<file path="src/rtl/instr_reg_decode_pkg.sv">
// -----------------------------------------------------------------------------
// instr_reg_decode_pkg
//   Shared definitions for the instruction register / field decode block and
//   for any control logic that needs the same view of the instruction word.
//
//   Contents:
//     - MIPS primary opcode constants (OP_*)
//     - ext_mode_t : immediate-extender select codes (EXT_*)
//     - fetch_state_t : fetch FSM state encoding
//     - instr_fields_t : packed overlay of a 32-bit word onto its fields
// -----------------------------------------------------------------------------
package instr_reg_decode_pkg;

  // Primary opcodes (instr[31:26]) that the extender decode cares about.
  localparam logic [5:0] OP_RTYPE = 6'h00;
  localparam logic [5:0] OP_J     = 6'h02;
  localparam logic [5:0] OP_JAL   = 6'h03;
  localparam logic [5:0] OP_BEQ   = 6'h04;
  localparam logic [5:0] OP_BNE   = 6'h05;
  localparam logic [5:0] OP_ADDI  = 6'h08;
  localparam logic [5:0] OP_ADDIU = 6'h09;
  localparam logic [5:0] OP_SLTI  = 6'h0A;
  localparam logic [5:0] OP_SLTIU = 6'h0B;
  localparam logic [5:0] OP_ANDI  = 6'h0C;
  localparam logic [5:0] OP_ORI   = 6'h0D;
  localparam logic [5:0] OP_XORI  = 6'h0E;
  localparam logic [5:0] OP_LUI   = 6'h0F;
  localparam logic [5:0] OP_LW    = 6'h23;
  localparam logic [5:0] OP_SW    = 6'h2B;

  // Immediate extender select.
  //   SIGN  : sign-extend imm16
  //   ZERO  : zero-extend imm16 (logical immediates)
  //   UPPER : imm16 placed in the upper half (lui)
  //   WORD  : word-shifted jump target (j/jal)
  typedef enum logic [1:0] {
    EXT_SIGN  = 2'b00,
    EXT_ZERO  = 2'b01,
    EXT_UPPER = 2'b10,
    EXT_WORD  = 2'b11
  } ext_mode_t;

  // Fetch FSM: idle, or waiting on instruction memory.
  typedef enum logic {
    S_IDLE = 1'b0,
    S_REQ  = 1'b1
  } fetch_state_t;

  // Field overlay of an instruction word; the first member lands on the MSBs,
  // so a straight cast of the 32-bit word yields the R-format fields.
  typedef struct packed {
    logic [5:0] opcode;  // [31:26]
    logic [4:0] rs;      // [25:21]
    logic [4:0] rt;      // [20:16]
    logic [4:0] rd;      // [15:11]
    logic [4:0] shamt;   // [10:6]
    logic [5:0] funct;   // [5:0]
  } instr_fields_t;

endpackage : instr_reg_decode_pkg

</file>
<file path="src/rtl/instr_reg_decode_ext_mode_decode.sv">
// -----------------------------------------------------------------------------
// ext_mode_decode
//   Pure combinational opcode -> immediate-extender select. Kept as its own
//   module so the main control unit can reuse exactly the same mapping.
//
//   Ports:
//     opcode   in  6  primary opcode (instr[31:26])
//     ext_mode out 2  extender select (see ext_mode_t)
// -----------------------------------------------------------------------------
module ext_mode_decode
  import instr_reg_decode_pkg::*;
(
  input  logic [5:0] opcode,
  output logic [1:0] ext_mode
);

  ext_mode_t mode;

  always_comb begin
    // NOTE: default assignment first so every path drives mode -> no latch.
    mode = EXT_SIGN;
    case (opcode)
      OP_ANDI, OP_ORI, OP_XORI:            mode = EXT_ZERO;
      OP_LUI:                              mode = EXT_UPPER;
      OP_J, OP_JAL:                        mode = EXT_WORD;
      OP_ADDI, OP_ADDIU, OP_SLTI, OP_SLTIU,
      OP_LW, OP_SW, OP_BEQ, OP_BNE,
      OP_RTYPE:                            mode = EXT_SIGN;
      default:                             mode = EXT_SIGN;
    endcase
  end

  assign ext_mode = mode;

endmodule : ext_mode_decode

</file>
<file path="src/rtl/instr_reg_decode.sv">
// -----------------------------------------------------------------------------
// instr_reg_decode
//   Instruction register plus field decode for the multi-cycle MIPS datapath.
//   On an ir_write request it fetches one word from instruction memory over a
//   req/valid handshake, holds it in the IR until the next successful fetch,
//   and splits it into fields. imm16 and ext_mode feed the immediate extender.
//
//   Parameters:
//     MEM_TIMEOUT  cycles to wait for mem_valid after mem_req (0 = forever)
//     RESET_INSTR  IR contents after reset
//
//   Ports:
//     clk          in   1   rising-edge clock
//     reset        in   1   asynchronous, active-high
//     ir_write     in   1   fetch request from the control FSM (pulse or level)
//     mem_rdata    in   32  instruction memory read data
//     mem_valid    in   1   mem_rdata is valid this cycle
//     mem_req      out  1   fetch request, held until mem_valid or timeout
//     busy         out  1   fetch in progress
//     instr_valid  out  1   one-cycle pulse: IR updated
//     fetch_err    out  1   one-cycle pulse: fetch timed out, IR unchanged
//     instr        out  32  IR contents
//     opcode..funct         instruction fields, combinational from IR
//     imm16        out  16  instr[15:0], extender data input
//     ext_mode     out  2   extender select, combinational from IR opcode
// -----------------------------------------------------------------------------
module instr_reg_decode
  import instr_reg_decode_pkg::*;
#(
  parameter int unsigned MEM_TIMEOUT = 16,
  parameter logic [31:0] RESET_INSTR = 32'h0000_0000
) (
  input  logic        clk,
  input  logic        reset,
  input  logic        ir_write,
  input  logic [31:0] mem_rdata,
  input  logic        mem_valid,
  output logic        mem_req,
  output logic        busy,
  output logic        instr_valid,
  output logic        fetch_err,
  output logic [31:0] instr,
  output logic [5:0]  opcode,
  output logic [4:0]  rs,
  output logic [4:0]  rt,
  output logic [4:0]  rd,
  output logic [4:0]  shamt,
  output logic [5:0]  funct,
  output logic [15:0] imm16,
  output logic [1:0]  ext_mode
);

  // Counter wide enough to hold MEM_TIMEOUT; one bit minimum so the
  // "wait forever" configuration still elaborates.
  localparam int unsigned CNT_W      = (MEM_TIMEOUT > 0) ? $clog2(MEM_TIMEOUT + 1) : 1;
  localparam bit          TIMEOUT_EN = (MEM_TIMEOUT != 0);
  localparam logic [CNT_W-1:0] CNT_LAST =
    CNT_W'((MEM_TIMEOUT > 0) ? MEM_TIMEOUT - 1 : 0);
  localparam logic [CNT_W-1:0] CNT_MAX = '1;

  fetch_state_t     state;
  logic [CNT_W-1:0] wait_cnt;
  logic [31:0]      ir;
  instr_fields_t    fields;

  // ---------------------------------------------------------------------------
  // Fetch FSM, timeout counter and IR. All outputs of this block are
  // registered; the pulses default low each cycle and are raised for exactly
  // one cycle on the transition back to IDLE.
  // ---------------------------------------------------------------------------
  always_ff @(posedge clk or posedge reset) begin
    if (reset) begin
      state       <= S_IDLE;
      // NOTE: the IR is reset (not left X) because the field decode and the
      // extender downstream are live from the first cycle out of reset.
      ir          <= RESET_INSTR;
      mem_req     <= 1'b0;
      instr_valid <= 1'b0;
      fetch_err   <= 1'b0;
      wait_cnt    <= '0;
    end else begin
      // NOTE: non-blocking assignments throughout, so every register here
      // sees the pre-edge values of the others regardless of statement order.
      instr_valid <= 1'b0;
      fetch_err   <= 1'b0;
      case (state)
        S_IDLE: begin
          // mem_valid is ignored here: nothing outstanding, IR stays put.
          if (ir_write) begin
            state    <= S_REQ;
            mem_req  <= 1'b1;
            wait_cnt <= '0;
          end
        end
        S_REQ: begin
          // ir_write is ignored while a fetch is outstanding. Data is checked
          // before the timeout so a word arriving on the expiry cycle wins.
          if (mem_valid) begin
            ir          <= mem_rdata;
            instr_valid <= 1'b1;
            mem_req     <= 1'b0;
            state       <= S_IDLE;
          end else if (TIMEOUT_EN && (wait_cnt == CNT_LAST)) begin
            fetch_err <= 1'b1;
            mem_req   <= 1'b0;
            state     <= S_IDLE;
          end else if (wait_cnt != CNT_MAX) begin
            wait_cnt <= wait_cnt + CNT_W'(1);
          end
        end
        default: begin
          state   <= S_IDLE;
          mem_req <= 1'b0;
        end
      endcase
    end
  end

  assign busy = (state != S_IDLE);

  // ---------------------------------------------------------------------------
  // Field split and extender select, straight from the IR (no added latency).
  // ---------------------------------------------------------------------------
  assign fields = instr_fields_t'(ir);
  assign instr  = ir;
  assign opcode = fields.opcode;
  assign rs     = fields.rs;
  assign rt     = fields.rt;
  assign rd     = fields.rd;
  assign shamt  = fields.shamt;
  assign funct  = fields.funct;
  assign imm16  = ir[15:0];

  ext_mode_decode u_ext_mode_decode (
    .opcode   (fields.opcode),
    .ext_mode (ext_mode)
  );

endmodule : instr_reg_decode
</file>
<file path="config.mk">
export PLATFORM = ihp-sg13g2
export DESIGN_NAME = instr_reg_decode
export DESIGN_NICKNAME = d
export VERILOG_FILES = /design/src/rtl/instr_reg_decode_pkg.sv /design/src/rtl/instr_reg_decode_ext_mode_decode.sv /design/src/rtl/instr_reg_decode.sv
export SDC_FILE = /design/constraint.sdc
export NUM_CORES = 1
export LEC_CHECK = 0
export BUFFER_PORTS_ARGS = -buffer_cell sg13g2_buf_4
export CELL_PAD_IN_SITES_DETAIL_PLACEMENT = 0
export CELL_PAD_IN_SITES_GLOBAL_PLACEMENT = 1
export CORE_MARGIN = 24
export CORE_UTILIZATION = 35
export CTS_BUF_LIST = sg13g2_buf_8
export CTS_CLUSTER_DIAMETER = 80
export DETAILED_ROUTE_END_ITERATION = 8
export GPL_TIMING_DRIVEN = 0
export PLACE_DENSITY = 0.87
export SLEW_MARGIN = 20
export SYNTH_ARGS = -nofsm -noshare
export SYNTH_HDL_FRONTEND = slang
export SYNTH_SLANG_ARGS = --single-unit
export TNS_END_PERCENT = 30
</file>
<file path="constraint.sdc">
create_clock -name clk -period 1.5 [get_ports clk]
set_input_delay 0.3 -clock clk [delete_from_list [all_inputs] [get_ports clk]]
set_output_delay 0.3 -clock clk [all_outputs]
set_load 0.02 [all_outputs]
</file>
# Yosys cells after proc, flatten, opt, wreduce, memory -nomap -nowiden
# Memories as Yosys holds them, arrays and structs flattened.
# Index checks and enable logic that the tools add are counted.
[totals]
n_memories = 1
rom_bits = 128
regBits = 41
wordCells = 37
out_inout_bits = 86
[memory_table]
columns = ["memory", "words", "word_bits", "rd", "rd_ports_with_merged_regs", "write_ports", "line_no", "rtl"]
rows = [
  ["(name not given)", 64, 2, 1, 0, 0, "instr_reg_decode_ext_mode_decode.sv:22", "case (opcode)"],
]
[op_classes]
n_mux = 18
n_eq_ne = 7
bitwise_logic = 1
n_reduce_logical = 3
addsub = 1
[op_table]
columns = ["op", "n"]
rows = [
  ["$mux 5", 4],
  ["$mux 1", 11],
  ["$pmux 5 s2", 1],
  ["$ne 2x2->1 const B", 3],
  ["$add 5x1->5 const B", 1],
  ["$eq 5x4->1 const B", 1],
  ["$ne 5x5->1 const B", 1],
  ["$pmux 1 s2", 2],
  ["$reduce_and 2->1", 2],
  ["$reduce_and 4->1", 1],
  ["$ne 3x2->1 const B", 1],
  ["$ne 2x1->1 const B", 1],
  ["$not 1->1", 1],
]

# Depth between registers and ports, before layout
# Gate-level depths: netlist (run 1).
[logic_depth]
depth_word = 5
mapped_depth = 3
mapped_depth_nobuf = 3

# Hierarchy
# A second synthesis (run 1) with hierarchy kept.
[hier_totals]
hier_cells = 163
area_unflattened_um2 = 3374.7
[modules_own_cells]
columns = ["module", "n_inst", "seq_area_each_um2", "cells_per_inst", "area_per_inst_um2"]
rows = [
  ["instr_reg_decode", 1, 2008.5, 155, 3295.0],
  ["ext_mode_decode", 1, 0.0, 8, 79.8],
]

# Least setup slack after synthesis (run 1)
# Ideal clock, no wire load.
[synth_path]
path_kind = "register -> output"
start = "reg ir[29], in the netlist instr[29]"
end = "out ext_mode[1]"
n_path_buf = 0
path_stages_with_launch = 4
setup_slack_ps = 467
arrival_time_ps = 733
required_ps = 1200
path_cell_list = "dfrbpq_1 > and2_1 > a21oi_1 > nor4_1"
[synth_between]
elab_chain_cells = 1
[synth_rtl]
columns = ["item", "line_no", "rtl"]
rows = [
  ["start: declaration", "instr_reg_decode.sv:63", "logic [31:0] ir;"],
  ["start signal: assignment", "instr_reg_decode.sv:99", "ir <= mem_rdata;"],
  ["$mem_v2 64x2", "-", ""],
  ["end: declaration", "instr_reg_decode.sv:50", "output logic [1:0] ext_mode"],
]
# Every way passes these cells.

# Final worst setup path (run 1)
# Ends and elaborated chain as after synthesis.

==> results of run 1 <==
-- cells by family (layout without fill, tap and decap cells) --
family          Yosys count  in the layout
compound gates           10             10
buf+inv                  57            204
flops                    41             41
mux                      33             33
simple gates             22             22
-- flip-flops by register name, indices dropped and copies added, names as in the netlist --
name,count
busy,1
wait_cnt,5
instr_valid,1
instr,32
mem_req,1
fetch_err,1
-- path summary, 6_finish.rpt --
path / from / end / slack [ns] / depth (start not counted)
min in group asynchronous: reset / instr[9]$_DFFE_PP0P_ / 0.45 / 3
max in group asynchronous: reset / instr[2]$_DFFE_PP0P_ / 0.67 / 4
hold reg to reg: wait_cnt[4]$_DFFE_PP0P_ / fetch_err$_DFF_PP0_ / 0.26 / 1
hold / removal: wait_cnt[4]$_DFFE_PP0P_ / fetch_err$_DFF_PP0_ / 0.26 / 1
setup / recovery: instr[29]$_DFFE_PP0P_ / ext_mode[1] / 0.34 / 4
setup reg to reg: busy$_DFF_PP0_ / instr[2]$_DFFE_PP0P_ / 0.45 / 4
-- critical path: cells and delay by family (launching register included) --
family | cells | cell delay (ns)
compound gates | 1 | 0.07
buf+inv | 1 | 0.15
flops | 1 | 0.22
simple gates | 2 | 0.25
-- metal layers --
| layer | part of all wire (%) | vias to the layer above |
|---|---|---|
| Metal1 | - | 824 |
| Metal4 | 0 | 0 |
| Metal2 | 55 | 626 |
| Metal3 | 45 | 0 |
| Metal5 | 0 | - |
-- cell usage after synthesis, drive strengths merged --
library cell,number,area [µm²]
a21oi,5,45.4
a22oi,1,10.8
nor2b,3,30.8
dfrbpq,41,2010
buf,51,419
nand4,1,10.9
nor4,1,10.9
and2,3,27.2
nand3,2,18.1
nor2,2,14.5
mux2,33,604
nand2,3,25.4
inv,6,32.7
nand2b,2,18.1
a221oi,1,14.5
nor3,5,45.4
o21ai,3,27.2
-- cell type report --
type | instances | area [µm²]
fillers | 481 | 3810
flip-flops and latches | 41 | 2010
repair buffers | 131 | 1830
multi-input cells | 65 | 904
plain buffers | 51 | 419
clock buffers | 9 | 212
clock inverters | 7 | 38.1
inverters | 6 | 32.7
-- stage by stage --
| stage | hold WS (ns) | instances | setup TNS (ns) |
|---|---|---|---|
| 2_1_floorplan | 0.247 | 163 | 0 |
| 3_3_place_gp | 0.258 | 284 | -3.64 |
| 3_5_place_dp | 0.269 | 294 | 0 |
| 4_1_cts | 0.266 | 310 | 0 |
| 5_1_grt | 0.289 | 310 | 0 |
| 6_report | 0.264 | 310 | 0 |
-- power by group through the flow --
stage	Sequential, mW	Combinational (mW)	Clock [mW]
2_1_floorplan	2.03	0.552	0
3_3_place_gp	1.94	1.46	0
3_5_place_dp	1.95	1.49	0
4_1_cts	1.94	1.49	0.765
5_1_grt	1.97	1.55	0.817
6_report	1.93	1.46	0.749
==> results_dict.tcl, run 1 <==
set metrics [dict create \
    status "completed" \
    cts_hold_buf 0 \
    hold_viol_final 0 \
    cpPeakStageDelay_ns 0.22 \
    drive_above_1_share_pct 44.5 \
    rsz0062_at_grt "false" \
    fmax_mhz 861 \
    cts_buffers 9 \
    synth-compound-area-share_pct 2.91 \
    finalSetupViolCount 0 \
    synth.avg_cell_area_um2 20.6 \
    crit_slowest_cell "dfrbpq_1" \
    crit_chain "and2_1 > a21oi_1 > nor4_1 > buf_4" \
    p_leak_nw 289 \
    maxSlewHeadroom_pct 90.5 \
    drc_errors 0 \
    gr-max-usage-layer "Metal2" \
    muxShareOfSynthArea_pct 18.0 \
    end_kind "primary output" \
    grt_max_degree 9 \
    dr.pass1.iters 4 \
    critPathLaunchType "flop" \
    grt_use_metal2_pct 14.1 \
    layout_commonest_cell "buf_4" \
    grt_pass1_wl_um 12800 \
    setup_slack_ns 0.338 \
    gp_congestion 0.575 \
    drv_cap 0 \
    p_comb_share_pct 35.3 \
    grt_pass1_vias 1634 \
    synth_xor_area_share_pct 0 \
    drv_fanout 0 \
    synth_comb_area_leader "multiplexers" \
    fin_crit_ns 1.16 \
    num_vias 1450 \
    antenna_cells 0 \
    track_usage_pct 5.66 \
    initial_core_util_pct 36.4 \
    synth-simple-area-share_pct 5.99 \
    areaGrowthSynthToFinish_pct 61.8 \
    clk_latency_ns 0.17 \
    wl_metal3_um 3940 \
    yosysWarnings 1 \
    crit_type "reg2out" \
    io_buffers 121 \
    h-tree-depth 3 \
    finClkSkew_ns 0.00257 \
    swShare_pct 26.2 \
    avgViaCountPerCell 4.68 \
    metal4_usage_pct 0 \
    tightest_slew_ns 0.237 \
    tapCellCount 0 \
    synthCells 163 \
    ir_worst_vdd_mv 7.23 \
    p_clk_share_pct 18.1 \
    final_util_pct 58.8 \
    wl_metal4_um 0 \
    antenna_found_initial 0 \
    hpwlAfterDp_um 7540 \
    hold_path.class "reg2reg" \
    switchingPower_mw 1.09 \
    postCtsSetupRepairBufs 0 \
    internal-power_mw 3.05 \
    num_rows 25 \
    grt_overflow 0 \
    critPathArrivalTime_ns 0.86 \
    powerDensity_nw_per_um2 761 \
    syn_area_um2 3360 \
    ios 122 \
    post-place-ws_ns 0.329 \
    final_max_slew_viol_count 0 \
    dieArea_um2 21300 \
    design_area_um2 5440 \
    die_w_um 146 \
    core-area_um2 9250 \
    cts_sinks 41 \
    power_frac_seq_pct 46.6 \
    syn-num-nets 199 \
    cp.required_ns 1.20 \
    ys_types 21 \
    die_h_um 146 \
    mostFrequentLayoutCells "buf_4 (121), buf_1 (58), dfrbpq_1 (41)" \
    cts.path.max_buffers 2 \
    dpl_cell_area_um2 5190 \
    ys_ff_latch 41 \
    nets 341 \
    postCtsResizedCells 0 \
    metal3_usage_pct 9.11 \
    wire_per_inst_um 28.0 \
    crit_path_max_fanout 5 \
    seq_area_frac_synth_pct 59.7 \
    clkSlewWorstSetupHoldPaths_ns 0.03 \
    cts_tree "built" \
    wl_metal2_um 4750 \
    fin_crit_sh_pct 77.5 \
    drt-initial-drc-count 60 \
    wl_um 8700 \
    cts-root-buf "buf_8" \
    fin_total_pwr_mw 4.14 \
    antenna_left 0 \
]
(Power assumes the default switching activity.)
==> run 2, diff against run 1 <==
==> constraint.sdc (replaced) <==
create_clock -name clk -period 1.2 [get_ports clk]
set_input_delay 0.24 -clock clk [delete_from_list [all_inputs] [get_ports clk]]
set_output_delay 0.24 -clock clk [all_outputs]
set_load 0.02 [all_outputs]
==> results_dict.tcl, run 2 (same netlist as run 1, synthesis figures left out) <==
set metrics [dict create \
    hold_path.class "in2reg" \
    final_max_slew_viol_count 0 \
    die_w_um 146 \
    power_frac_seq_pct 46.6 \
    cp.required_ns 0.96 \
    num_vias 1449 \
    swShare_pct 26.3 \
    fin_crit_ns 1.10 \
    wl_metal4_um 0 \
    p_comb_share_pct 35.3 \
    crit_path_max_fanout 5 \
    ios 122 \
    cts_hold_buf 0 \
    die_h_um 146 \
    drt-initial-drc-count 46 \
    maxSlewHeadroom_pct 90.4 \
    grt_overflow 0 \
    p_clk_share_pct 18.1 \
    nets 341 \
    cts.path.max_buffers 2 \
    hold_viol_final 0 \
    critPathArrivalTime_ns 0.86 \
    io_buffers 121 \
    antenna_cells 0 \
    cts-root-buf "buf_8" \
    cts_tree "built" \
    wl_metal2_um 4750 \
    fin_crit_sh_pct 91.5 \
    mostFrequentLayoutCells "buf_4 (121), buf_1 (58), dfrbpq_1 (41)" \
    drc_errors 0 \
    dpl_cell_area_um2 5190 \
    ir_worst_vdd_mv 9.04 \
    num_rows 25 \
    grt_pass1_wl_um 12800 \
    wire_per_inst_um 28.1 \
    tns_ns 0 \
    critPathLaunchType "flop" \
    dr.pass1.iters 4 \
    fmax_mhz 910 \
    drive_above_1_share_pct 44.8 \
    grt_max_degree 9 \
    largest_reg_flops 32 \
    clk_latency_ns 0.17 \
    rsz0062_at_grt "false" \
    core-area_um2 9250 \
    initial_core_util_pct 36.4 \
    wl_metal3_um 3950 \
    grt_pass1_vias 1634 \
    track_usage_pct 5.66 \
    avgViaCountPerCell 4.67 \
    finalSetupViolCount 0 \
    switchingPower_mw 1.36 \
    p_leak_nw 288 \
    internal-power_mw 3.82 \
    layout_commonest_cell "buf_4" \
    h-tree-depth 3 \
    finClkSkew_ns 0.00242 \
    dieArea_um2 21300 \
    hpwlAfterDp_um 7540 \
    gp_congestion 0.575 \
    crit_type "reg2out" \
    cts_buffers 9 \
    areaGrowthSynthToFinish_pct 62.1 \
    antenna_left 0 \
    wl_um 8700 \
    tightest_slew_ns 0.241 \
    tapCellCount 0 \
    cts_sinks 41 \
    postCtsResizedCells 0 \
    end_kind "primary output" \
    design_area_um2 5450 \
    powerDensity_nw_per_um2 949 \
    status "completed" \
    postCtsSetupRepairBufs 0 \
    drv_fanout 0 \
    drv_cap 0 \
    clkSlewWorstSetupHoldPaths_ns 0.03 \
    antenna_found_initial 0 \
]
[run 2: changes by cell type in the layout (fill, tap and decap cells not counted)]
cell	before	now
nor4_1	1	0
nor4_2	0	1
[run 2: path summary, 6_finish.rpt]
path,startpoint,endpoint,slack [ns],depth (start not counted)
setup / recovery,instr[29]$_DFFE_PP0P_,ext_mode[0],0.10,4
hold / removal,ir_write,wait_cnt[2]$_DFFE_PP0P_,0.23,2
setup reg to reg,busy$_DFF_PP0_,instr[2]$_DFFE_PP0P_,0.15,4
hold reg to reg,wait_cnt[4]$_DFFE_PP0P_,fetch_err$_DFF_PP0_,0.26,1
max in group asynchronous,reset,instr[2]$_DFFE_PP0P_,0.43,4
min in group asynchronous,reset,instr[9]$_DFFE_PP0P_,0.39,3
[run 2: power groups by stage]
stage	clock, mW	combinational (mW)	sequential [mW]
floorplan	0	0.690	2.54
global placement	0	1.83	2.43
detailed placement	0	1.86	2.43
CTS	0.956	1.86	2.42
global route	1.02	1.95	2.46
finish	0.935	1.83	2.41
[run 2: area by class of cell]
type | count | area, µm²
Timing Repair Buffer | 131 | 1830
Clock buffer | 9 | 212
Multi-Input combinational cell | 65 | 914
Inverter | 6 | 32.7
Sequential cell | 41 | 2010
Fill cell | 481 | 3800
Buffer | 51 | 419
Clock inverter | 7 | 38.1
[run 2: worst max-delay path, stage by stage (launching register included)]
cell and delay (ns):
dfrbpq_1 0.22, and2_1 0.12, a22oi_1 0.07, nor3_1 0.13, buf_4 0.15
[run 2: through the flow]
stage	worst slack [ns]	std cells	hold slack (ns)	power [mW]	utilization, %
6_report	0.102	310	0.234	5.18	58.9
5_1_grt	0.0251	310	0.229	5.43	58.9
4_1_cts	0.0882	310	0.228	5.24	58.8
3_5_place_dp	0.0886	294	0.269	4.29	56.1
3_3_place_gp	-0.337	284	0.258	4.26	55.3
2_1_floorplan	0.0378	163	0.247	3.23	-
[run 2: per-layer routing]
metal / GRT usage (%) / vias to the layer above / part of all wire [%]
Metal2: 14.1 / 626 / 55
Metal3: 9.11 / 0 / 45
Metal5: 0 / - / 0
Metal1: - / 823 / -
Metal4: 0 / 0 / 0
==> run 3, diff against run 2 <==
--- a/config.mk
+++ b/config.mk
@@ -5,7 +5,7 @@
 export SDC_FILE = /design/constraint.sdc
 export NUM_CORES = 1
 export LEC_CHECK = 0
-export BUFFER_PORTS_ARGS = -buffer_cell sg13g2_buf_4
+export BUFFER_PORTS_ARGS = -buffer_cell sg13g2_buf_1
 export CELL_PAD_IN_SITES_DETAIL_PLACEMENT = 0
 export CELL_PAD_IN_SITES_GLOBAL_PLACEMENT = 1
 export CORE_MARGIN = 24
@@ -15,6 +15,7 @@
 export DETAILED_ROUTE_END_ITERATION = 8
 export GPL_TIMING_DRIVEN = 0
 export PLACE_DENSITY = 0.87
+export REMOVE_ABC_BUFFERS = 1
 export SLEW_MARGIN = 20
 export SYNTH_ARGS = -nofsm -noshare
 export SYNTH_HDL_FRONTEND = slang
==> results_dict.tcl, run 3 (same netlist as run 1, synthesis figures left out) <==
set metrics [dict create \
    grt_pass1_vias 1477 \
    nets 292 \
    antenna_left 0 \
    crit_type "reg2reg" \
    avgViaCountPerCell 5.00 \
    swShare_pct 27.9 \
    status "completed" \
    drc_errors 0 \
    die_w_um 146 \
    layout_commonest_cell "buf_1" \
    final_max_slew_viol_count 0 \
    power_frac_seq_pct 53.5 \
    finClkSkew_ns 0.00207 \
    clk_latency_ns 0.17 \
    initial_core_util_pct 36.4 \
    num_rows 25 \
    areaGrowthSynthToFinish_pct 23.8 \
    dieArea_um2 21300 \
    antenna_found_initial 0 \
    gp_congestion 0.580 \
    largest_reg_flops 32 \
    num_vias 1306 \
    crit_path_max_fanout 8 \
    drive_above_1_share_pct 6.13 \
    fin_total_pwr_mw 4.47 \
    tapCellCount 0 \
    core-area_um2 9250 \
    cts_tree "built" \
    end_kind "flop" \
    internal-power_mw 3.22 \
    hpwlAfterDp_um 6740 \
    grt_pass1_wl_um 11700 \
    maxSlewHeadroom_pct 90.3 \
    hold_path.class "in2reg" \
    cts_sinks 41 \
    io_buffers 121 \
    fmax_mhz 897 \
    grt_overflow 0 \
    p_comb_share_pct 25.7 \
    finalSetupViolCount 0 \
    die_h_um 146 \
    clkSlewWorstSetupHoldPaths_ns 0.03 \
    antenna_cells 0 \
    cp.required_ns 1.25 \
    track_usage_pct 5.26 \
    cts-root-buf "buf_8" \
    cts_buffers 9 \
    drv_cap 0 \
    holdWs_ns 0.254 \
    grt_max_degree 9 \
    wire_per_inst_um 30.8 \
    mostFrequentLayoutCells "buf_1 (131), dfrbpq_1 (41), mux2_1 (30)" \
    cts.path.max_buffers 2 \
    p_leak_nw 338 \
    critPathLaunchType "flop" \
    ir_worst_vdd_mv 9.91 \
    dr.pass1.iters 4 \
    rsz0062_at_grt "false" \
    wl_um 8030 \
    critPathArrivalTime_ns 1.17 \
    drv_fanout 0 \
    switchingPower_mw 1.25 \
    fin_crit_ns 1.11 \
    p_clk_share_pct 20.8 \
    cts_hold_buf 0 \
    fin_crit_sh_pct 92.9 \
    drt-initial-drc-count 37 \
    fillers 568 \
    powerDensity_nw_per_um2 1070 \
    ios 122 \
    h-tree-depth 3 \
    tightest_slew_ns 0.243 \
    hold_viol_final 0 \
]
[run 3: critical path, stage by stage (launching register included)]
cell and delay (ns):
dfrbpq_1 0.22, nand2_2 0.04, buf_1 0.15, buf_2 0.19, buf_2 0.19, mux2_2 0.20
[run 3: final timing paths]
kind | start | end | slack [ns] | cells past startpoint
max | busy$_DFF_PP0_ | instr[19]$_DFFE_PP0P_ | 0.09 | 5
min | mem_rdata[14] | instr[14]$_DFFE_PP0P_ | 0.25 | 2
min in group asynchronous | reset | instr[2]$_DFFE_PP0P_ | 0.42 | 3
max in group asynchronous | reset | instr[21]$_DFFE_PP0P_ | 0.46 | 4
min reg2reg | wait_cnt[4]$_DFFE_PP0P_ | fetch_err$_DFF_PP0_ | 0.28 | 1
max reg2reg | busy$_DFF_PP0_ | instr[19]$_DFFE_PP0P_ | 0.09 | 5
[run 3: final cells by class]
| class | instances | area [µm²] | share of cell area, % |
|---|---|---|---|
| Inverter | 6 | 32.7 | 0.784 |
| Multi-Input combinational cell | 65 | 904 | 21.7 |
| Clock buffer | 9 | 212 | 5.10 |
| Sequential cell | 41 | 2010 | 48.2 |
| Clock inverter | 7 | 38.1 | 0.915 |
| Timing Repair Buffer | 133 | 969 | 23.3 |
[run 3: through the flow]
| step | TNS [ns] | area [µm²] | utilization [%] | cells | setup slack, ns |
|---|---|---|---|---|---|
| 2_1_floorplan | 0 | 2940 | - | 112 | 0.0378 |
| 3_3_place_gp | -16.01 | 3820 | 41.3 | 233 | -0.317 |
| 3_5_place_dp | -1.73 | 3910 | 42.3 | 245 | -0.232 |
| 4_1_cts | 0 | 4160 | 45.0 | 261 | 0.0639 |
| 5_1_grt | 0 | 4160 | 45.0 | 261 | 0.00529 |
| 6_report | 0 | 4160 | 45.0 | 261 | 0.0856 |
[run 3: metal layers]
metal   vias to the layer above  global-route usage, %  wire (µm)
Metal3                        9                   7.64       3160
Metal2                      573                   14.2       4840
Metal1                      724                      -          -
Metal4                        0                      0         32
Metal5                        -                      0          0
[run 3: power by group through the flow]
stage	registers [mW]	logic [mW]	clock network (mW)
finish	2.39	1.15	0.927
CTS	2.40	1.18	0.954
global placement	2.40	1.16	0
detailed placement	2.41	1.18	0
global route	2.43	1.24	1.02
floorplan	2.80	0.264	0
[run 3: what timing repair did]
item / CTS / global route
endpoints found under the hold margin: 0 / 0
resized for setup: 2 / 0
setup endpoints to repair: 8 / 0
setup buffers: 0 / 0
